<file path="config.mk">
export PLATFORM = asap7
export DESIGN_NAME = vga_timing_pmod
export DESIGN_NICKNAME = d
export VERILOG_FILES = /design/src/rtl/vga_pkg.sv /design/src/rtl/vga_delay_line.sv /design/src/rtl/vga_timing_pmod.sv
export SDC_FILE = /design/constraint.sdc
export NUM_CORES = 1
export LEC_CHECK = 0
export BUFFER_PORTS_ARGS = -buffer_cell BUFx2_ASAP7_75t_R
export CAP_MARGIN = 20
export CELL_PAD_IN_SITES_DETAIL_PLACEMENT = 0
export CELL_PAD_IN_SITES_GLOBAL_PLACEMENT = 2
export CORE_MARGIN = 0.75
export CORE_UTILIZATION = 30
export CORNER = BC
export CTS_CLUSTER_SIZE = 24
export DETAILED_ROUTE_END_ITERATION = 16
export HOLD_SLACK_MARGIN = 3.0
export PLACE_DENSITY_LB_ADDON = 0.1
export SYNTH_ARGS = -nofsm -noshare
export SYNTH_HDL_FRONTEND = slang
export SYNTH_SLANG_ARGS = --single-unit
export TNS_END_PERCENT = 1
</file>
<file path="constraint.sdc">
# times in ps, capacitances in fF
create_clock -name clk -period 220 [get_ports clk]
set_input_delay 11 -clock clk [delete_from_list [all_inputs] [get_ports clk]]
set_output_delay 11 -clock clk [all_outputs]
set_load 10 [all_outputs]
</file>
<file path="src/rtl/vga_pkg.sv">
// Shared VGA constants: default 640x480@60 timing, TinyVGA PMOD bit positions,
// the 2-2-2 colour type and a bit-width helper for counter sizing.
package vga_pkg;

  localparam int H_ACTIVE_DEF = 640;
  localparam int H_FP_DEF     = 16;
  localparam int H_SYNC_DEF   = 96;
  localparam int H_BP_DEF     = 48;
  localparam int V_ACTIVE_DEF = 480;
  localparam int V_FP_DEF     = 10;
  localparam int V_SYNC_DEF   = 2;
  localparam int V_BP_DEF     = 33;

  // TinyVGA PMOD byte: {hsync, b0, g0, r0, vsync, b1, g1, r1}
  localparam int PMOD_HS = 7;
  localparam int PMOD_B0 = 6;
  localparam int PMOD_G0 = 5;
  localparam int PMOD_R0 = 4;
  localparam int PMOD_VS = 3;
  localparam int PMOD_B1 = 2;
  localparam int PMOD_G1 = 1;
  localparam int PMOD_R1 = 0;

  typedef struct packed {
    logic [1:0] r;
    logic [1:0] g;
    logic [1:0] b;
  } rgb222_t;

  // Bits needed to hold values 0..max_val (never less than 1).
  function automatic int width_for(input int max_val);
    return (max_val < 2) ? 1 : $clog2(max_val + 1);
  endfunction

endpackage

</file>
<file path="src/rtl/vga_delay_line.sv">
// Generic WIDTH x DEPTH shift register, loaded with rst_val on synchronous
// active-low reset; DEPTH=0 collapses to a wire.
module vga_delay_line #(
  parameter int WIDTH = 1,
  parameter int DEPTH = 1
) (
  input  logic             clk,
  input  logic             sys_rst,
  input  logic [WIDTH-1:0] rst_val,
  input  logic [WIDTH-1:0] din,
  output logic [WIDTH-1:0] dout
);

  generate
    if (DEPTH == 0) begin : g_wire
      logic unused_ok;
      assign unused_ok = ^{clk, sys_rst, rst_val};
      assign dout      = din;
    end else begin : g_pipe
      logic [WIDTH-1:0] stage [DEPTH];

      always_ff @(posedge clk) begin
        if (!sys_rst) begin
          for (int i = 0; i < DEPTH; i++) stage[i] <= rst_val;
        end else begin
          stage[0] <= din;
          for (int i = 1; i < DEPTH; i++) stage[i] <= stage[i-1];
        end
      end

      assign dout = stage[DEPTH-1];
    end
  endgenerate

endmodule

</file>
<file path="src/rtl/vga_timing_pmod.sv">
// Parametrised VGA timing generator with syncs aligned to the render pipeline and a
// registered TinyVGA PMOD byte. Define VGA_FRAME_CNT_EN to add the frame_cnt output.
module vga_timing_pmod
  import vga_pkg::*;
#(
  parameter int H_ACTIVE    = H_ACTIVE_DEF,
  parameter int H_FP        = H_FP_DEF,
  parameter int H_SYNC      = H_SYNC_DEF,
  parameter int H_BP        = H_BP_DEF,
  parameter int V_ACTIVE    = V_ACTIVE_DEF,
  parameter int V_FP        = V_FP_DEF,
  parameter int V_SYNC      = V_SYNC_DEF,
  parameter int V_BP        = V_BP_DEF,
  parameter int HSYNC_POL   = 0,
  parameter int VSYNC_POL   = 0,
  parameter int ADDR_W      = 10,
  parameter int PIX_DIV     = 1,
  parameter int COLOR_DELAY = 1
) (
  input  logic              clk,
  input  logic              sys_rst,
  input  logic [5:0]        rgb_in,
  output logic [ADDR_W-1:0] haddr,
  output logic [ADDR_W-1:0] vaddr,
  output logic              display_on,
  output logic              pix_en,
  output logic              line_start,
  output logic              frame_start,
  output logic [7:0]        vga_pmod
`ifdef VGA_FRAME_CNT_EN
  ,
  output logic [7:0]        frame_cnt
`endif
);

  localparam int H_TOTAL  = H_ACTIVE + H_FP + H_SYNC + H_BP;
  localparam int V_TOTAL  = V_ACTIVE + V_FP + V_SYNC + V_BP;
  localparam int HS_START = H_ACTIVE + H_FP;
  localparam int HS_END   = HS_START + H_SYNC;
  localparam int VS_START = V_ACTIVE + V_FP;
  localparam int VS_END   = VS_START + V_SYNC;
  localparam int DIV_W    = width_for(PIX_DIV - 1);

  localparam logic [DIV_W-1:0]  DIV_LAST = DIV_W'(PIX_DIV - 1);
  localparam logic [ADDR_W-1:0] H_LAST   = ADDR_W'(H_TOTAL - 1);
  localparam logic [ADDR_W-1:0] V_LAST   = ADDR_W'(V_TOTAL - 1);
  localparam logic              HS_ON    = 1'(HSYNC_POL);
  localparam logic              VS_ON    = 1'(VSYNC_POL);

  generate
    if (!(PIX_DIV == 1 || PIX_DIV == 2 || PIX_DIV == 4)) begin : g_bad_div
      $error("vga_timing_pmod: PIX_DIV must be 1, 2 or 4");
    end
    if (COLOR_DELAY < 0 || COLOR_DELAY > 4) begin : g_bad_delay
      $error("vga_timing_pmod: COLOR_DELAY must be in 0..4");
    end
    if (ADDR_W < width_for(H_TOTAL - 1) || ADDR_W < width_for(V_TOTAL - 1)) begin : g_bad_addr
      $error("vga_timing_pmod: ADDR_W too narrow for H_TOTAL/V_TOTAL");
    end
  endgenerate

  logic [DIV_W-1:0] div_cnt;
  logic             h_last;
  logic             v_last;
  logic             hs_raw;
  logic             vs_raw;
  logic             hs;
  logic             vs;
  logic [2:0]       align_q;
  logic             hs_d;
  logic             vs_d;
  logic             de_d;
  rgb222_t          px;
  logic [7:0]       pmod_next;

  assign pix_en      = (div_cnt == DIV_LAST) && sys_rst;
  assign h_last      = (haddr == H_LAST);
  assign v_last      = (vaddr == V_LAST);
  assign line_start  = pix_en && (haddr == '0);
  assign frame_start = line_start && (vaddr == '0);

  always_ff @(posedge clk) begin
    if (!sys_rst) begin
      div_cnt <= '0;
      haddr   <= '0;
      vaddr   <= '0;
    end else begin
      div_cnt <= (div_cnt == DIV_LAST) ? '0 : div_cnt + 1'b1;
      if (pix_en) begin
        if (h_last) begin
          haddr <= '0;
          vaddr <= v_last ? '0 : vaddr + 1'b1;
        end else begin
          haddr <= haddr + 1'b1;
        end
      end
    end
  end

  assign display_on = (32'(haddr) < H_ACTIVE) && (32'(vaddr) < V_ACTIVE);
  assign hs_raw     = (32'(haddr) >= HS_START) && (32'(haddr) < HS_END);
  assign vs_raw     = (32'(vaddr) >= VS_START) && (32'(vaddr) < VS_END);
  assign hs         = hs_raw ? HS_ON : ~HS_ON;
  assign vs         = vs_raw ? VS_ON : ~VS_ON;

  // Syncs and blanking ride alongside the render pipeline so they meet rgb_in together.
  vga_delay_line #(
    .WIDTH (3),
    .DEPTH (COLOR_DELAY)
  ) u_align (
    .clk     (clk),
    .sys_rst (sys_rst),
    .rst_val ({~HS_ON, ~VS_ON, 1'b0}),
    .din     ({hs, vs, display_on}),
    .dout    (align_q)
  );

  assign {hs_d, vs_d, de_d} = align_q;
  assign px = rgb_in;

  always_comb begin
    pmod_next          = '0;
    pmod_next[PMOD_HS] = hs_d;
    pmod_next[PMOD_VS] = vs_d;
    if (de_d) begin
      pmod_next[PMOD_R0] = px.r[0];
      pmod_next[PMOD_G0] = px.g[0];
      pmod_next[PMOD_B0] = px.b[0];
      pmod_next[PMOD_R1] = px.r[1];
      pmod_next[PMOD_G1] = px.g[1];
      pmod_next[PMOD_B1] = px.b[1];
    end
  end

  always_ff @(posedge clk) begin
    if (!sys_rst) begin
      vga_pmod          <= '0;
      vga_pmod[PMOD_HS] <= ~HS_ON;
      vga_pmod[PMOD_VS] <= ~VS_ON;
    end else begin
      vga_pmod <= pmod_next;
    end
  end

`ifdef VGA_FRAME_CNT_EN
  always_ff @(posedge clk) begin
    if (!sys_rst) begin
      frame_cnt <= '0;
    end else if (pix_en && h_last && v_last) begin
      frame_cnt <= frame_cnt + 8'd1;
    end
  end
`endif

endmodule

</file>
* Word level (Yosys, flattened, before mapping)
Memories as Yosys holds them, arrays and structs flattened.
Cells that the tools add are included.
** Word-level totals
- Output and inout bits :: 32
- Bits in registers :: 29
- Word-level logic and storage cells :: 38
- Input port bits :: 8
- RAM bits :: 3
- Memories kept :: 1
** Memory list
- u_align.g_pipe.stage :: depth 1, width 3, rd ports 1, clocked after Yosys merged registers in 0, write ports 1, line vga_delay_line.sv:20 : logic [WIDTH-1:0] stage [DEPTH];
** Operators by class
- Reduce and logical (&&, ||, !) cells :: 12
- $add $sub $neg :: 3
- $lt $le $gt $ge :: 6
- Multiplexer cells :: 8
- Equality and inequality tests :: 2
- Bitwise operators :: 1
** Operators by type and width (count)
- $add 10x1->10 const B :: 2
- $eq 10x10->1 const B :: 2
- $logic_not 10->1 :: 2
- $lt 10x10->1 const B :: 2
- $lt 10x9->1 const B :: 2
- $mux 10 :: 2
- $ge 10x10->1 const B :: 1
- $ge 10x9->1 const B :: 1
- $logic_and 1x1->1 :: 6
- $reduce_and 2->1 :: 3
- $mux 1 :: 5
- $mux 3 :: 1
- $reduce_or 3->1 :: 1
- $add 1x1->1 const B :: 1
- $not 1->1 :: 1

* Longest topological paths before layout
Gate-level depths: netlist of run 1.
- Word-level depth :: 4
- Mapped depth :: 6
- Mapped depth without buffers :: 5

* By module
From an unflattened synthesis of run 1, not the netlist that was laid out.
** Second synthesis, totals
- Cell total of the unflattened synthesis :: 177
- Area total of the unflattened synthesis :: 22.001 um^2
** By module, submodules not included
- vga_timing_pmod :: seq. area each 8.456 um^2, area each 20.383 um^2, cells each 164, instances 1
- vga_delay_line :: seq. area each 0.875 um^2, area each 1.618 um^2, cells each 13, instances 1

* Least setup slack after synthesis of run 1
Ideal clock, no wire load.
- Kind :: flip-flop to output port
- From :: reg div_cnt
- To :: out frame_start
- Data required time :: 209.0 ps
- Data arrival time :: 218.7 ps
- Slack :: -9.7 ps
- Buffers on the path :: 0
- Stages on the path, launching flop included :: 5
- Path through :: DFFHQNx1 > NAND2x1 > INVx1 > AND5x1 > AND5x1
** On the way
- Cells in the longest elaborated chain, start to end :: 4
** RTL lines
- start: declaration :: line vga_timing_pmod.sv:62 : logic [DIV_W-1:0] div_cnt;
- start signal: assignment :: line vga_timing_pmod.sv:88 : div_cnt <= (div_cnt == DIV_LAST) ? '0 : div_cnt + 1'b1;
- $not 1->1
- $logic_and 1x1->1 :: line vga_timing_pmod.sv:76 : assign pix_en = (div_cnt == DIV_LAST) && sys_rst;
- net pix_en :: line vga_timing_pmod.sv:26 : output logic pix_en,
- $logic_and 1x1->1 :: line vga_timing_pmod.sv:79 : assign line_start = pix_en && (haddr == '0);
- net line_start :: line vga_timing_pmod.sv:27 : output logic line_start,
- $logic_and 1x1->1 :: line vga_timing_pmod.sv:80 : assign frame_start = line_start && (vaddr == '0);
- end: declaration :: line vga_timing_pmod.sv:28 : output logic frame_start,
The timed path passes the listed nets, and every way through them passes these cells.

* Final worst setup path of run 1
- From :: reg haddr[0]
- To :: out frame_start
** On the way
- Cells in the longest elaborated chain, start to end :: 3
** RTL lines
- start: declaration :: line vga_timing_pmod.sv:23 : output logic [ADDR_W-1:0] haddr,
- start signal: assignment :: line vga_timing_pmod.sv:94 : haddr <= haddr + 1'b1;
- $logic_not 10->1 :: line vga_timing_pmod.sv:79
- $logic_and 1x1->1 :: line vga_timing_pmod.sv:79
- $logic_and 1x1->1 :: line vga_timing_pmod.sv:80
Every way passes these cells.

==> results of run 1 <==
[sequential cells by signal, summed over array words and instances (netlist names)]
name and count:
div_cnt 1, vga_pmod 8, vaddr 10, u_align.g_pipe.stage 3
haddr 10
[power by group through the flow]
stage / registers (W) / clock network, W / logic [W]
6_report: 0.000223 / 0.000133 / 0.0000544
5_1_grt: 0.000223 / 0.000142 / 0.0000563
4_1_cts: 0.000223 / 0.000136 / 0.0000545
3_5_place_dp: 0.000232 / 0 / 0.0000466
3_3_place_gp: 0.000232 / 0 / 0.0000466
2_1_floorplan: 0.000233 / 0 / 0.0000331
[worst reg2reg max path: cells and delay by family, from the launching register on]
kind                      cells  stage delay [ps]
xor gates and xnor gates      1               10
and+or+nand+nor               4              118
buffers and inverters         2               37
DFF                           1               41
[layout by cell type (no fill, tap or decap), types with 2 or more instances in the layout]
cell and count:
BUFx2_ASAP7_75t_R 56, INVx1_ASAP7_75t_R 34, DFFHQNx1_ASAP7_75t_R 32, AND3x1_ASAP7_75t_R 13
OR3x1_ASAP7_75t_R 12, BUFx3_ASAP7_75t_R 11, AND2x2_ASAP7_75t_R 10, NAND2x1_ASAP7_75t_R 8
AND4x1_ASAP7_75t_R 8, XNOR2x2_ASAP7_75t_R 8, OR2x2_ASAP7_75t_R 7, OAI21x1_ASAP7_75t_R 5
OR5x1_ASAP7_75t_R 4, OR4x1_ASAP7_75t_R 4, XNOR2x1_ASAP7_75t_R 3, AND5x2_ASAP7_75t_R 2
OA211x2_ASAP7_75t_R 2, BUFx4f_ASAP7_75t_R 2, BUFx6f_ASAP7_75t_R 2
[stage by stage]
stage	utilization [%]	instance area (sq um)	total power, W
2_1_floorplan	-	20.7	0.000266
3_3_place_gp	38.6	25.7	0.000278
3_5_place_dp	38.6	25.7	0.000278
4_1_cts	41.7	27.7	0.000414
5_1_grt	41.9	27.9	0.000422
6_report	41.9	27.9	0.000410
[area by class of cell]
type	count	area [sq um]	share of cell area (%)
clock inverters	1	0.0729	0.262
inverters	34	1.49	5.34
flip-flops and latches	32	9.33	33.5
clock buffers	7	0.598	2.15
repair buffers	64	4.97	17.8
tie cells	1	0.0437	0.157
multi-input cells	89	9.61	34.5
well taps	60	1.75	6.28
[per-layer routing]
metal / up-vias / global-route usage, % / share of wire [%]
M7: - / 0 / 0
M6: 0 / 0 / 0
M5: 0 / 2.12 / 3.9
M4: 23 / 2.79 / 8.5
M3: 92 / 9.93 / 43
M2: 773 / 11.1 / 44
M1: 646 / - / -
[cell families (layout without fill, tap and decap cells)]
| family | Yosys count | in the layout | synth area share, % |
|---|---|---|---|
| flip-flops | 32 | 32 | 45.6 |
| other | 1 | 1 | 0.214 |
| AO/OA/AOI/OAI | 9 | 9 | 4.91 |
| XOR/XNOR | 11 | 11 | 8.83 |
| AND/OR/NAND/NOR | 69 | 69 | 31.5 |
| buffers and inverters | 38 | 106 | 9.04 |
[worst max path at each step]
stage / end / startpoint / slack [ps]
final: frame_start / haddr[0] / -6
after global routing: frame_start / haddr[0] / -11
after CTS: frame_start / haddr[0] / -6
after detailed placement: vaddr[3] / haddr[4] / 11
after global placement: vaddr[3] / haddr[4] / 13
after floorplan: vaddr[6] / haddr[7] / -5
[synthesized netlist by cell type, types with 2 or more instances]
library cell          instances  area, sq um
AND2x2_ASAP7_75t_R           10        0.875
INVx1_ASAP7_75t_R            34         1.49
AND3x1_ASAP7_75t_R           13         1.14
OR2x2_ASAP7_75t_R             7        0.612
OR3x1_ASAP7_75t_R            12         1.05
OR5x1_ASAP7_75t_R             4        0.467
AND4x1_ASAP7_75t_R            8        0.816
XNOR2x1_ASAP7_75t_R           3        0.525
DFFHQNx1_ASAP7_75t_R         32         9.33
BUFx2_ASAP7_75t_R             3        0.219
OR4x1_ASAP7_75t_R             4        0.408
NAND2x1_ASAP7_75t_R           8        0.700
OAI21x1_ASAP7_75t_R           5        0.583
XNOR2x2_ASAP7_75t_R           8         1.28
OA211x2_ASAP7_75t_R           2        0.233
AND5x1_ASAP7_75t_R            2        0.233
[repair_timing]
item / 4_1_cts / 5_1_grt
pin swaps: 4 / 1
gates resized for setup: 4 / 1
endpoints found under the hold margin: 6 / 1
setup endpoints to repair: 1 / 2
hold buffers: 12 / 1
setup buffers: 3 / 0
==> results_tabular.tex, run 1 <==
\begin{tabular}{lr}
\hline
Metric & Value \\
\hline
\multicolumn{2}{l}{\textbf{Run status}} \\
\quad Result of the run & finished, violations left \\
\quad Violations in the final reports & setup timing \\
\multicolumn{2}{l}{\textbf{Worst setup path}} \\
\quad List of cells traversed by the critical path & BUFx3, AND4x1, AND4x1, AND5x2, AND5x2, BUFx6f \\
\quad Buf+Inv Stages, Crit Path & 2 \\
\quad Reg2reg path depth & 7 \\
\quad WP depth & 6 \\
\quad Largest fanout on the critical path & 2 \\
\quad Category of the most critical setup path & reg -> out \\
\quad Worst R2R Start & haddr[0] \\
\quad Worst flop-to-flop path endpoint & vaddr[3] \\
\quad Gate family responsible for the most delay along the worst path & simple AND/OR/NAND/NOR gates \\
\quad Startpoint types & register \\
\quad Worst reg2reg setup slack & 7 ps \\
\quad Critical path's slowest cell & DFFHQNx1\_ASAP7\_75t\_R \\
\quad WP data required & 209 ps \\
\quad Endpoint class of the critical path & output pin \\
\quad Worst endpoint data arrival time & 215 ps \\
\quad Highest cell delay on the worst timing path & 42 ps \\
\multicolumn{2}{l}{\textbf{Clock network}} \\
\quad \# clock sinks & 32 \\
\quad Clock-pin slew reported for the worst setup and hold paths after clock tree synthesis & 24 ps \\
\quad Total CTS buffers & 5 \\
\quad Number of H-tree branching levels & 2 \\
\quad Maximum clock insertion buffer count & 2 \\
\quad Root buffer selected by CTS & BUFx2\_ASAP7\_75t\_R \\
\quad Clock Latency Late Sink & 38 ps \\
\quad TritonCTS clock tree & done \\
\multicolumn{2}{l}{\textbf{Job}} \\
\quad Count of maximum capacitance violations & 0 \\
\multicolumn{2}{l}{\textbf{Logic synthesis}} \\
\quad Proportion of synthesized chip area in sequential cells & 45.6\% \\
\quad Synthesized instance count & 160 \\
\quad Average size of a mapped cell & 0.128 sq um \\
\quad Main synth FF type & DFFHQNx1\_ASAP7\_75t\_R \\
\quad Syn Std Cell Area & 20.5 sq um \\
\quad Yosys reg bits & 32 \\
\quad Yosys warning total & 1 \\
\quad Mapped Nets & 168 \\
\quad Yosys cell types & 21 \\
\quad Share of synthesized flip-flops with an asynchronous set or reset & 0\% \\
\multicolumn{2}{l}{\textbf{Timing}} \\
\quad Slew at the pin with the worst max-slew slack & 57.3 ps \\
\quad Final number of hold-violating endpoints & 0 \\
\quad Setup\_tns & -5.63 ps \\
\quad Unrepaired setup endpoints after global routing & true \\
\quad Smallest hold slack & 5.83 ps \\
\quad Maximum clock frequency & 4430 MHz \\
\quad Final period util & 103\% \\
\quad Max-Slew Margin vs Limit & 82.1\% \\
\quad Crit path setup slack, layout & -5.63 ps \\
\quad Count of final setup violators & 1 \\
\quad Final period demand of the worst path & 226 ps \\
\quad Max-slew violation total from the final report & 0 \\
\quad Worst setup skew after layout & 3.14 ps \\
\multicolumn{2}{l}{\textbf{Global routing}} \\
\quad Largest net degree at the start of global routing & 29 \\
\quad Via count of the first global-routing pass & 1,510 \\
\quad GRT Overall Usage & 5.29\% \\
\quad Global-route wire length before repair & 646 um \\
\quad Remaining global-route overflow & 0 \\
\multicolumn{2}{l}{\textbf{Placed design}} \\
\quad Final GP Congestion & 0.517 \\
\quad Dpl hpwl & 295 um \\
\quad Worst setup slack before clock tree synthesis & 11.1 ps \\
\quad Number of instances in the placed design & 264 \\
\quad Number of buffers added on ports & 39 \\
\multicolumn{2}{l}{\textbf{Die}} \\
\quad Floorplan row count & 30 \\
\quad Boundary Pins & 40 \\
\quad Initial standard-cell utilization of the core & 30.8\% \\
\quad Horiz. Die Dim & 9.76 um \\
\quad Vertical extent of the die & 9.76 um \\
\quad Placeable core region & 66.5 sq um \\
\quad Die area & 95.3 sq um \\
\multicolumn{2}{l}{\textbf{Finish}} \\
\quad Total number of nets in the final design & 235 \\
\quad Final-layout fill cell count & 358 \\
\quad Number of antenna repair diodes & 0 \\
\quad Growth of design area from synthesis to finish & 36.0\% \\
\quad Fraction of layout instances using a drive strength above 1 & 45.2\% \\
\quad Final cell count without fillers & 288 \\
\multicolumn{2}{l}{\textbf{Power and ir drop}} \\
\quad Fraction of power spent switching nets & 26.9\% \\
\quad Maximum vdd drop & 2780 uV \\
\quad Power Dens Cells & 14,700 nW/um\^{}2 \\
\quad Combinational fraction of design power & 13.3\% \\
\quad Part of the total power dissipated in sequential elements & 54.4\% \\
\quad P\_int & 0.000299 W \\
\quad Net Sw Power & 0.000110 W \\
\quad Relative contribution of the clock network to total power & 32.4\% \\
\quad Leakage power of the design & 18.4 nW \\
\multicolumn{2}{l}{\textbf{Worst hold path}} \\
\quad End point of the worst hold path & vga\_pmod[2] \\
\quad Worst Hold Class & in -> reg \\
\quad Cell depth of the worst min-delay path & 4 \\
\quad Hold\_sp & rgb\_in[1] \\
\multicolumn{2}{l}{\textbf{Routing}} \\
\quad Via count normalized by instance count & 5.33 \\
\quad Via count & 1,534 \\
\quad WL/cell & 1.35 um \\
\quad Total M4 wirelength after detailed routing & 33 um \\
\quad DRC & 0 \\
\quad M3 WL post-DR & 167 um \\
\quad Post-detailed-route count of antenna-violating nets & 0 \\
\quad Post-route M2 wirelength & 171 um \\
\quad Starting DRC count in detailed routing & 32 \\
\quad Number of iterations in the first detailed-routing pass & 3 \\
\quad Routed WL & 389 um \\
\hline
\end{tabular}
Note: power is estimated with default switching activity, not from simulation.
==> inputs of run 2 (changes only) <==
--- a/config.mk
+++ b/config.mk
@@ -15,7 +15,7 @@
 export CTS_CLUSTER_SIZE = 24
 export DETAILED_ROUTE_END_ITERATION = 16
 export HOLD_SLACK_MARGIN = 3.0
-export PLACE_DENSITY_LB_ADDON = 0.1
+export PLACE_DENSITY_LB_ADDON = 0.2
 export SYNTH_ARGS = -nofsm -noshare
 export SYNTH_HDL_FRONTEND = slang
 export SYNTH_SLANG_ARGS = --single-unit
==> run 2 against run 1 <==
Effect of this change: the run now ends clean; clock power down 7%; utilization down 0.18 points; routed wire length unchanged; via count down 2.2%; clock skew down 0.30 ps; first-iteration DRC count down 38%; die area unchanged; count of clock-buffer cells in the layout unchanged; flip-flop and latch count unchanged; register-to-register slack about the same; largest power group unchanged.
==> results_tabular.tex, run 2 (synthesized netlist as in run 1, its figures left out) <==
\begin{tabular}{lr}
\hline
Metric & Value \\
\hline
\multicolumn{2}{l}{\textbf{Power and ir drop}} \\
\quad Power Dens Cells & 14,400 nW/um\^{}2 \\
\quad Leakage power of the design & 18.3 nW \\
\quad Design Power & 0.000399 W \\
\quad Maximum vdd drop & 3100 uV \\
\multicolumn{2}{l}{\textbf{Routing}} \\
\quad WL/cell & 1.36 um \\
\quad Routed WL & 389 um \\
\quad Starting DRC count in detailed routing & 20 \\
\quad Number of iterations in the first detailed-routing pass & 2 \\
\quad DRC & 0 \\
\quad Via count & 1,501 \\
\quad Post-detailed-route count of antenna-violating nets & 0 \\
\quad Via count normalized by instance count & 5.23 \\
\multicolumn{2}{l}{\textbf{Finish}} \\
\quad Fraction of layout instances using a drive strength above 1 & 44.9\% \\
\quad Final cell count without fillers & 287 \\
\quad Largest registers & haddr: 10 flops, vaddr: 10 flops, vga\_pmod: 8 flops \\
\quad Commonest cells after routing, fill and taps aside & BUFx2\_ASAP7\_75t\_R, INVx1\_ASAP7\_75t\_R, DFFHQNx1\_ASAP7\_75t\_R \\
\quad Number of antenna repair diodes & 0 \\
\quad Growth of design area from synthesis to finish & 35.4\% \\
\quad Total number of nets in the final design & 235 \\
\quad Final Instance Area & 27.7 sq um \\
\quad Most common library cell in the layout ignoring fill and taps & BUFx2\_ASAP7\_75t\_R \\
\multicolumn{2}{l}{\textbf{Die}} \\
\quad Placeable core region & 66.5 sq um \\
\quad Vertical extent of the die & 9.76 um \\
\quad Initial standard-cell utilization of the core & 30.8\% \\
\quad Floorplan row count & 30 \\
\quad Die area & 95.3 sq um \\
\quad Boundary Pins & 40 \\
\quad Horiz. Die Dim & 9.76 um \\
\multicolumn{2}{l}{\textbf{Global routing}} \\
\quad Via count of the first global-routing pass & 1,468 \\
\quad M2 routing resource usage after global routing & 11.2\% \\
\quad Global-route wire length before repair & 640 um \\
\quad M3 track demand over resource in global routing & 9.73\% \\
\quad Remaining global-route overflow & 0 \\
\quad Global routing M4 resource utilization & 2.45\% \\
\quad Global-route layer with the greatest usage & M2 \\
\quad Largest net degree at the start of global routing & 29 \\
\quad GRT Overall Usage & 5.18\% \\
\multicolumn{2}{l}{\textbf{Clock network}} \\
\quad TritonCTS clock tree & done \\
\quad Total CTS buffers & 5 \\
\quad Number of H-tree branching levels & 2 \\
\quad Clock Latency Late Sink & 37 ps \\
\quad Clock-pin slew reported for the worst setup and hold paths after clock tree synthesis & 21 ps \\
\quad Maximum clock insertion buffer count & 2 \\
\quad \# clock sinks & 32 \\
\quad Root buffer selected by CTS & BUFx2\_ASAP7\_75t\_R \\
\multicolumn{2}{l}{\textbf{Worst setup path}} \\
\quad Endpoint class of the critical path & output pin \\
\quad Startpoint types & register \\
\quad Category of the most critical setup path & reg -> out \\
\quad WP data required & 209 ps \\
\quad Largest fanout on the critical path & 4 \\
\quad Worst endpoint data arrival time & 204 ps \\
\multicolumn{2}{l}{\textbf{Run status}} \\
\quad Result of the run & completed \\
\multicolumn{2}{l}{\textbf{Timing}} \\
\quad Final period util & 97.9\% \\
\quad Final number of hold-violating endpoints & 0 \\
\quad Count of final setup violators & 0 \\
\quad Slew at the pin with the worst max-slew slack & 53.5 ps \\
\quad Maximum clock frequency & 4640 MHz \\
\quad Worst setup skew after layout & 2.83 ps \\
\quad Max-Slew Margin vs Limit & 83.3\% \\
\quad Max-slew violation total from the final report & 0 \\
\quad Setup\_tns & 0 ps \\
\quad Final period demand of the worst path & 215 ps \\
\quad Crit path setup slack, layout & 4.63 ps \\
\quad Unrepaired setup endpoints after global routing & true \\
\multicolumn{2}{l}{\textbf{Placed design}} \\
\quad Worst setup slack before clock tree synthesis & 10.4 ps \\
\quad Dpl hpwl & 296 um \\
\quad Final GP Congestion & 0.488 \\
\quad Number of buffers added on ports & 39 \\
\quad Area after detailed placement & 25.9 sq um \\
\quad Number of instances in the placed design & 266 \\
\multicolumn{2}{l}{\textbf{Worst hold path}} \\
\quad Worst Hold Class & in -> reg \\
\multicolumn{2}{l}{\textbf{Job}} \\
\quad Count of maximum capacitance violations & 0 \\
\hline
\end{tabular}
run 2: layout make-up:
cell class / instances / area (sq um)
Clock buffer: 7 / 0.598
Inverter: 34 / 1.49
Tie cell: 1 / 0.0437
Multi-Input combinational cell: 89 / 9.61
Fill cell: 345 / 38.7
Timing Repair Buffer: 64 / 4.93
Tap cell: 60 / 1.75
Sequential cell: 32 / 9.33
run 2: metrics by stage:
step | util [%] | hold WS, ps
final | 41.7 | 6.44
after global routing | 41.7 | 5.04
after CTS | 41.9 | 5.57
after detailed placement | 38.9 | 23.8
after global placement | 38.9 | 24.0
after floorplan | - | 11.6
run 2: report_power, final:
group | total [W] | switching, W | leakage (nW) | internal (W)
logic | 0.0000524 | 0.0000301 | 12.9 | 0.0000223
clock network | 0.000124 | 0.0000711 | 0.391 | 0.0000524
registers | 0.000223 | 0.00000196 | 5.07 | 0.000221
run 2: critical path: stages, from the launching register on:
cell,delay (ps)
DFFHQNx1_ASAP7_75t_R,47
AND4x1_ASAP7_75t_R,24
AND4x1_ASAP7_75t_R,23
AND5x2_ASAP7_75t_R,30
AND5x2_ASAP7_75t_R,25
BUFx6f_ASAP7_75t_R,17
run 2: worst paths after layout:
| path | startpoint | endpoint | slack, ps | cells after the start |
|---|---|---|---|---|
| worst max register to register | haddr[4] | vaddr[3] | 8 | 6 |
| worst min-delay path | rgb_in[3] | vga_pmod[1] | 6 | 4 |
| worst min register to register | u_align.g_pipe.stage[0][2] | vga_pmod[7] | 31 | 1 |
| worst max-delay path | haddr[9] | frame_start | 5 | 5 |
run 2: per-layer routing:
layer / vias up / share of wire, % / wire length [um]
M5: 0 / 3.6 / 14
M7: - / 0 / 0
M4: 22 / 7.2 / 28
M1: 646 / - / -
M6: 0 / 0 / 0
M3: 65 / 45 / 176
M2: 768 / 44 / 170
run 2: timing repair:
| action | CTS | global route |
|---|---|---|
| endpoints found under the hold margin | 6 | 0 |
| endpoints found under the setup margin | 1 | 2 |
| resized for setup | 4 | 0 |
| pin swaps | 4 | 1 |
| hold buffers | 12 | 0 |
| setup buffers | 3 | 1 |
==> inputs of run 3 (changes only) <==
--- a/config.mk
+++ b/config.mk
@@ -9,6 +9,7 @@
 export CAP_MARGIN = 20
 export CELL_PAD_IN_SITES_DETAIL_PLACEMENT = 0
 export CELL_PAD_IN_SITES_GLOBAL_PLACEMENT = 2
+export CORE_ASPECT_RATIO = 2
 export CORE_MARGIN = 0.75
 export CORE_UTILIZATION = 30
 export CORNER = BC
@@ -16,6 +17,7 @@
 export DETAILED_ROUTE_END_ITERATION = 16
 export HOLD_SLACK_MARGIN = 3.0
 export PLACE_DENSITY_LB_ADDON = 0.2
+export SLEW_MARGIN = 15
 export SYNTH_ARGS = -nofsm -noshare
 export SYNTH_HDL_FRONTEND = slang
 export SYNTH_SLANG_ARGS = --single-unit
==> run 3 against run 2 <==
Effect of this change: the flow now finishes with violations (setup timing); register-to-register slack better by 3 ps; die area is 1.6% higher; fmax is 2.4% lower; combinational power grew 2%; flip-flop and latch count is the same; sequential share of layout area shrank 1.0 points; critical path depth grew 1.
==> results_tabular.tex, run 3 (synthesized netlist as in run 1, its figures left out) <==
\begin{tabular}{lr}
\hline
Metric & Value \\
\hline
\multicolumn{2}{l}{\textbf{Run status}} \\
\quad Result of the run & finished, violations left \\
\quad Violations in the final reports & setup timing \\
\multicolumn{2}{l}{\textbf{Timing}} \\
\quad Worst setup skew after layout & 2.29 ps \\
\quad Slew at the pin with the worst max-slew slack & 67.6 ps \\
\quad Final period util & 100\% \\
\quad Final period demand of the worst path & 221 ps \\
\quad Max-Slew Margin vs Limit & 78.9\% \\
\quad Crit path setup slack, layout & -0.639 ps \\
\quad Unrepaired setup endpoints after global routing & true \\
\quad Setup\_tns & -0.639 ps \\
\quad Max-slew violation total from the final report & 0 \\
\quad Final number of hold-violating endpoints & 0 \\
\quad Maximum clock frequency & 4530 MHz \\
\quad Count of final setup violators & 1 \\
\multicolumn{2}{l}{\textbf{Global routing}} \\
\quad Via count of the first global-routing pass & 1,547 \\
\quad GRT Overall Usage & 6.15\% \\
\quad Remaining global-route overflow & 0 \\
\quad Largest net degree at the start of global routing & 29 \\
\quad Global-route wire length before repair & 715 um \\
\multicolumn{2}{l}{\textbf{Clock network}} \\
\quad Clock-pin slew reported for the worst setup and hold paths after clock tree synthesis & 15 ps \\
\quad TritonCTS clock tree & done \\
\quad Total CTS buffers & 5 \\
\quad Clock Latency Late Sink & 41 ps \\
\quad Root buffer selected by CTS & BUFx4\_ASAP7\_75t\_R \\
\quad Number of H-tree branching levels & 2 \\
\quad \# clock sinks & 32 \\
\quad Maximum clock insertion buffer count & 2 \\
\multicolumn{2}{l}{\textbf{Worst hold path}} \\
\quad Worst Hold Class & in -> reg \\
\quad Cell depth of the worst min-delay path & 4 \\
\multicolumn{2}{l}{\textbf{Worst setup path}} \\
\quad WP data required & 209 ps \\
\quad Termination of the worst setup path & frame\_start \\
\quad Worst flop-to-flop path endpoint & vaddr[3] \\
\quad Worst R2R Start & haddr[4] \\
\quad Startpoint types & register \\
\quad Category of the most critical setup path & reg -> out \\
\quad Worst reg2reg setup slack & 11 ps \\
\quad Launch point of the worst path & haddr[0] \\
\quad Reg2reg path depth & 6 \\
\quad Largest fanout on the critical path & 2 \\
\quad Worst endpoint data arrival time & 210 ps \\
\quad Endpoint class of the critical path & output pin \\
\multicolumn{2}{l}{\textbf{Die}} \\
\quad Placeable core region & 67.7 sq um \\
\quad Initial standard-cell utilization of the core & 30.3\% \\
\quad Vertical extent of the die & 13.2 um \\
\quad Die area & 96.8 sq um \\
\quad Boundary Pins & 40 \\
\quad Floorplan row count & 43 \\
\quad Horiz. Die Dim & 7.34 um \\
\multicolumn{2}{l}{\textbf{Placed design}} \\
\quad Area after detailed placement & 26.5 sq um \\
\quad Worst setup slack before clock tree synthesis & 8.21 ps \\
\quad Number of buffers added on ports & 39 \\
\quad Final GP Congestion & 0.506 \\
\quad Dpl hpwl & 344 um \\
\multicolumn{2}{l}{\textbf{Power and ir drop}} \\
\quad Leakage power of the design & 18.4 nW \\
\quad Maximum vdd drop & 7170 uV \\
\quad Power Dens Cells & 14,900 nW/um\^{}2 \\
\multicolumn{2}{l}{\textbf{Finish}} \\
\quad Total number of nets in the final design & 235 \\
\quad Fraction of layout instances using a drive strength above 1 & 44.9\% \\
\quad Final Instance Area & 28.6 sq um \\
\quad Largest registers & haddr: 10 flops, vaddr: 10 flops, vga\_pmod: 8 flops \\
\quad Commonest cells after routing, fill and taps aside & BUFx2\_ASAP7\_75t\_R, INVx1\_ASAP7\_75t\_R, DFFHQNx1\_ASAP7\_75t\_R \\
\quad Number of antenna repair diodes & 0 \\
\quad Most common library cell in the layout ignoring fill and taps & BUFx2\_ASAP7\_75t\_R \\
\quad Growth of design area from synthesis to finish & 39.8\% \\
\multicolumn{2}{l}{\textbf{Routing}} \\
\quad Total M4 wirelength after detailed routing & 30 um \\
\quad Number of iterations in the first detailed-routing pass & 3 \\
\quad Routed WL & 436 um \\
\quad DRC & 0 \\
\quad Post-detailed-route count of antenna-violating nets & 0 \\
\quad Via count & 1,543 \\
\quad WL/cell & 1.39 um \\
\quad Via count normalized by instance count & 4.93 \\
\quad M3 WL post-DR & 249 um \\
\quad Starting DRC count in detailed routing & 14 \\
\quad Post-route M2 wirelength & 138 um \\
\multicolumn{2}{l}{\textbf{Job}} \\
\quad Count of maximum capacitance violations & 0 \\
\hline
\end{tabular}
## run 3: cell types whose count changed in the layout (fill, tap and decap cells not counted)
cell,before,now
BUFx3_ASAP7_75t_R,13,12
BUFx2_ASAP7_75t_R,55,51
BUFx4_ASAP7_75t_R,0,5
## run 3: area by class of cell
cell class | instances | area, sq um
inverters | 34 | 1.49
multi-input cells | 89 | 9.61
tie cells | 1 | 0.0437
clock buffers | 7 | 0.744
repair buffers | 64 | 4.91
fillers | 364 | 39.1
well taps | 86 | 2.51
flip-flops and latches | 32 | 9.33
## run 3: what timing repair did
| action | CTS | global route |
|---|---|---|
| endpoints found under the setup margin | 1 | 1 |
| hold buffers | 12 | 1 |
| setup buffers | 2 | 0 |
| cloned | 0 | 0 |
| hold endpoints to repair | 6 | 1 |
| pin swaps | 4 | 0 |
| resized for setup | 4 | 0 |
## run 3: worst min path at each step
stage / startpoint / to / slack [ps]
after floorplan: rgb_in[5] / vga_pmod[0] / 12
after global placement: rgb_in[3] / vga_pmod[1] / 24
after detailed placement: rgb_in[3] / vga_pmod[1] / 24
after CTS: rgb_in[3] / vga_pmod[1] / 3
after global routing: rgb_in[0] / vga_pmod[6] / 3
final: rgb_in[3] / vga_pmod[1] / 4
## run 3: layer usage
metal  vias up  global-route usage [%]  share of wire (%)
M7           -                       0                  0
M6           0                       0                  0
M5           0                    2.91                4.1
M4          20                    2.44                6.9
M3          72                    13.9                 57
M2         807                    10.3                 32
M1         644                       -                  -
## run 3: worst max-delay path, cell delays in order, from the launching register on
cell                  delay [ps]
DFFHQNx1_ASAP7_75t_R          40
BUFx3_ASAP7_75t_R             15
AND4x1_ASAP7_75t_R            22
AND4x1_ASAP7_75t_R            24
AND5x2_ASAP7_75t_R            25
AND5x2_ASAP7_75t_R            24
BUFx6f_ASAP7_75t_R            17
## run 3: where the power goes
group	internal (W)	switching, W	leakage [nW]	total, W
combinational	0.0000228	0.0000308	12.8	0.0000536
sequential	0.000222	0.00000178	5.07	0.000224
clock	0.0000762	0.0000727	0.554	0.000149
total	0.000321	0.000105	18.4	0.000427
## run 3: per-stage QoR
step / hold slack (ps) / utilization (%) / instances / power [W]
2_1_floorplan: 11.6 / - / 160 / 0.000266
3_3_place_gp: 23.8 / 39.2 / 291 / 0.000278
3_5_place_dp: 23.9 / 39.2 / 291 / 0.000278
4_1_cts: 3.23 / 42.2 / 312 / 0.000429
5_1_grt: 3.17 / 42.3 / 313 / 0.000439
6_report: 3.78 / 42.3 / 313 / 0.000427
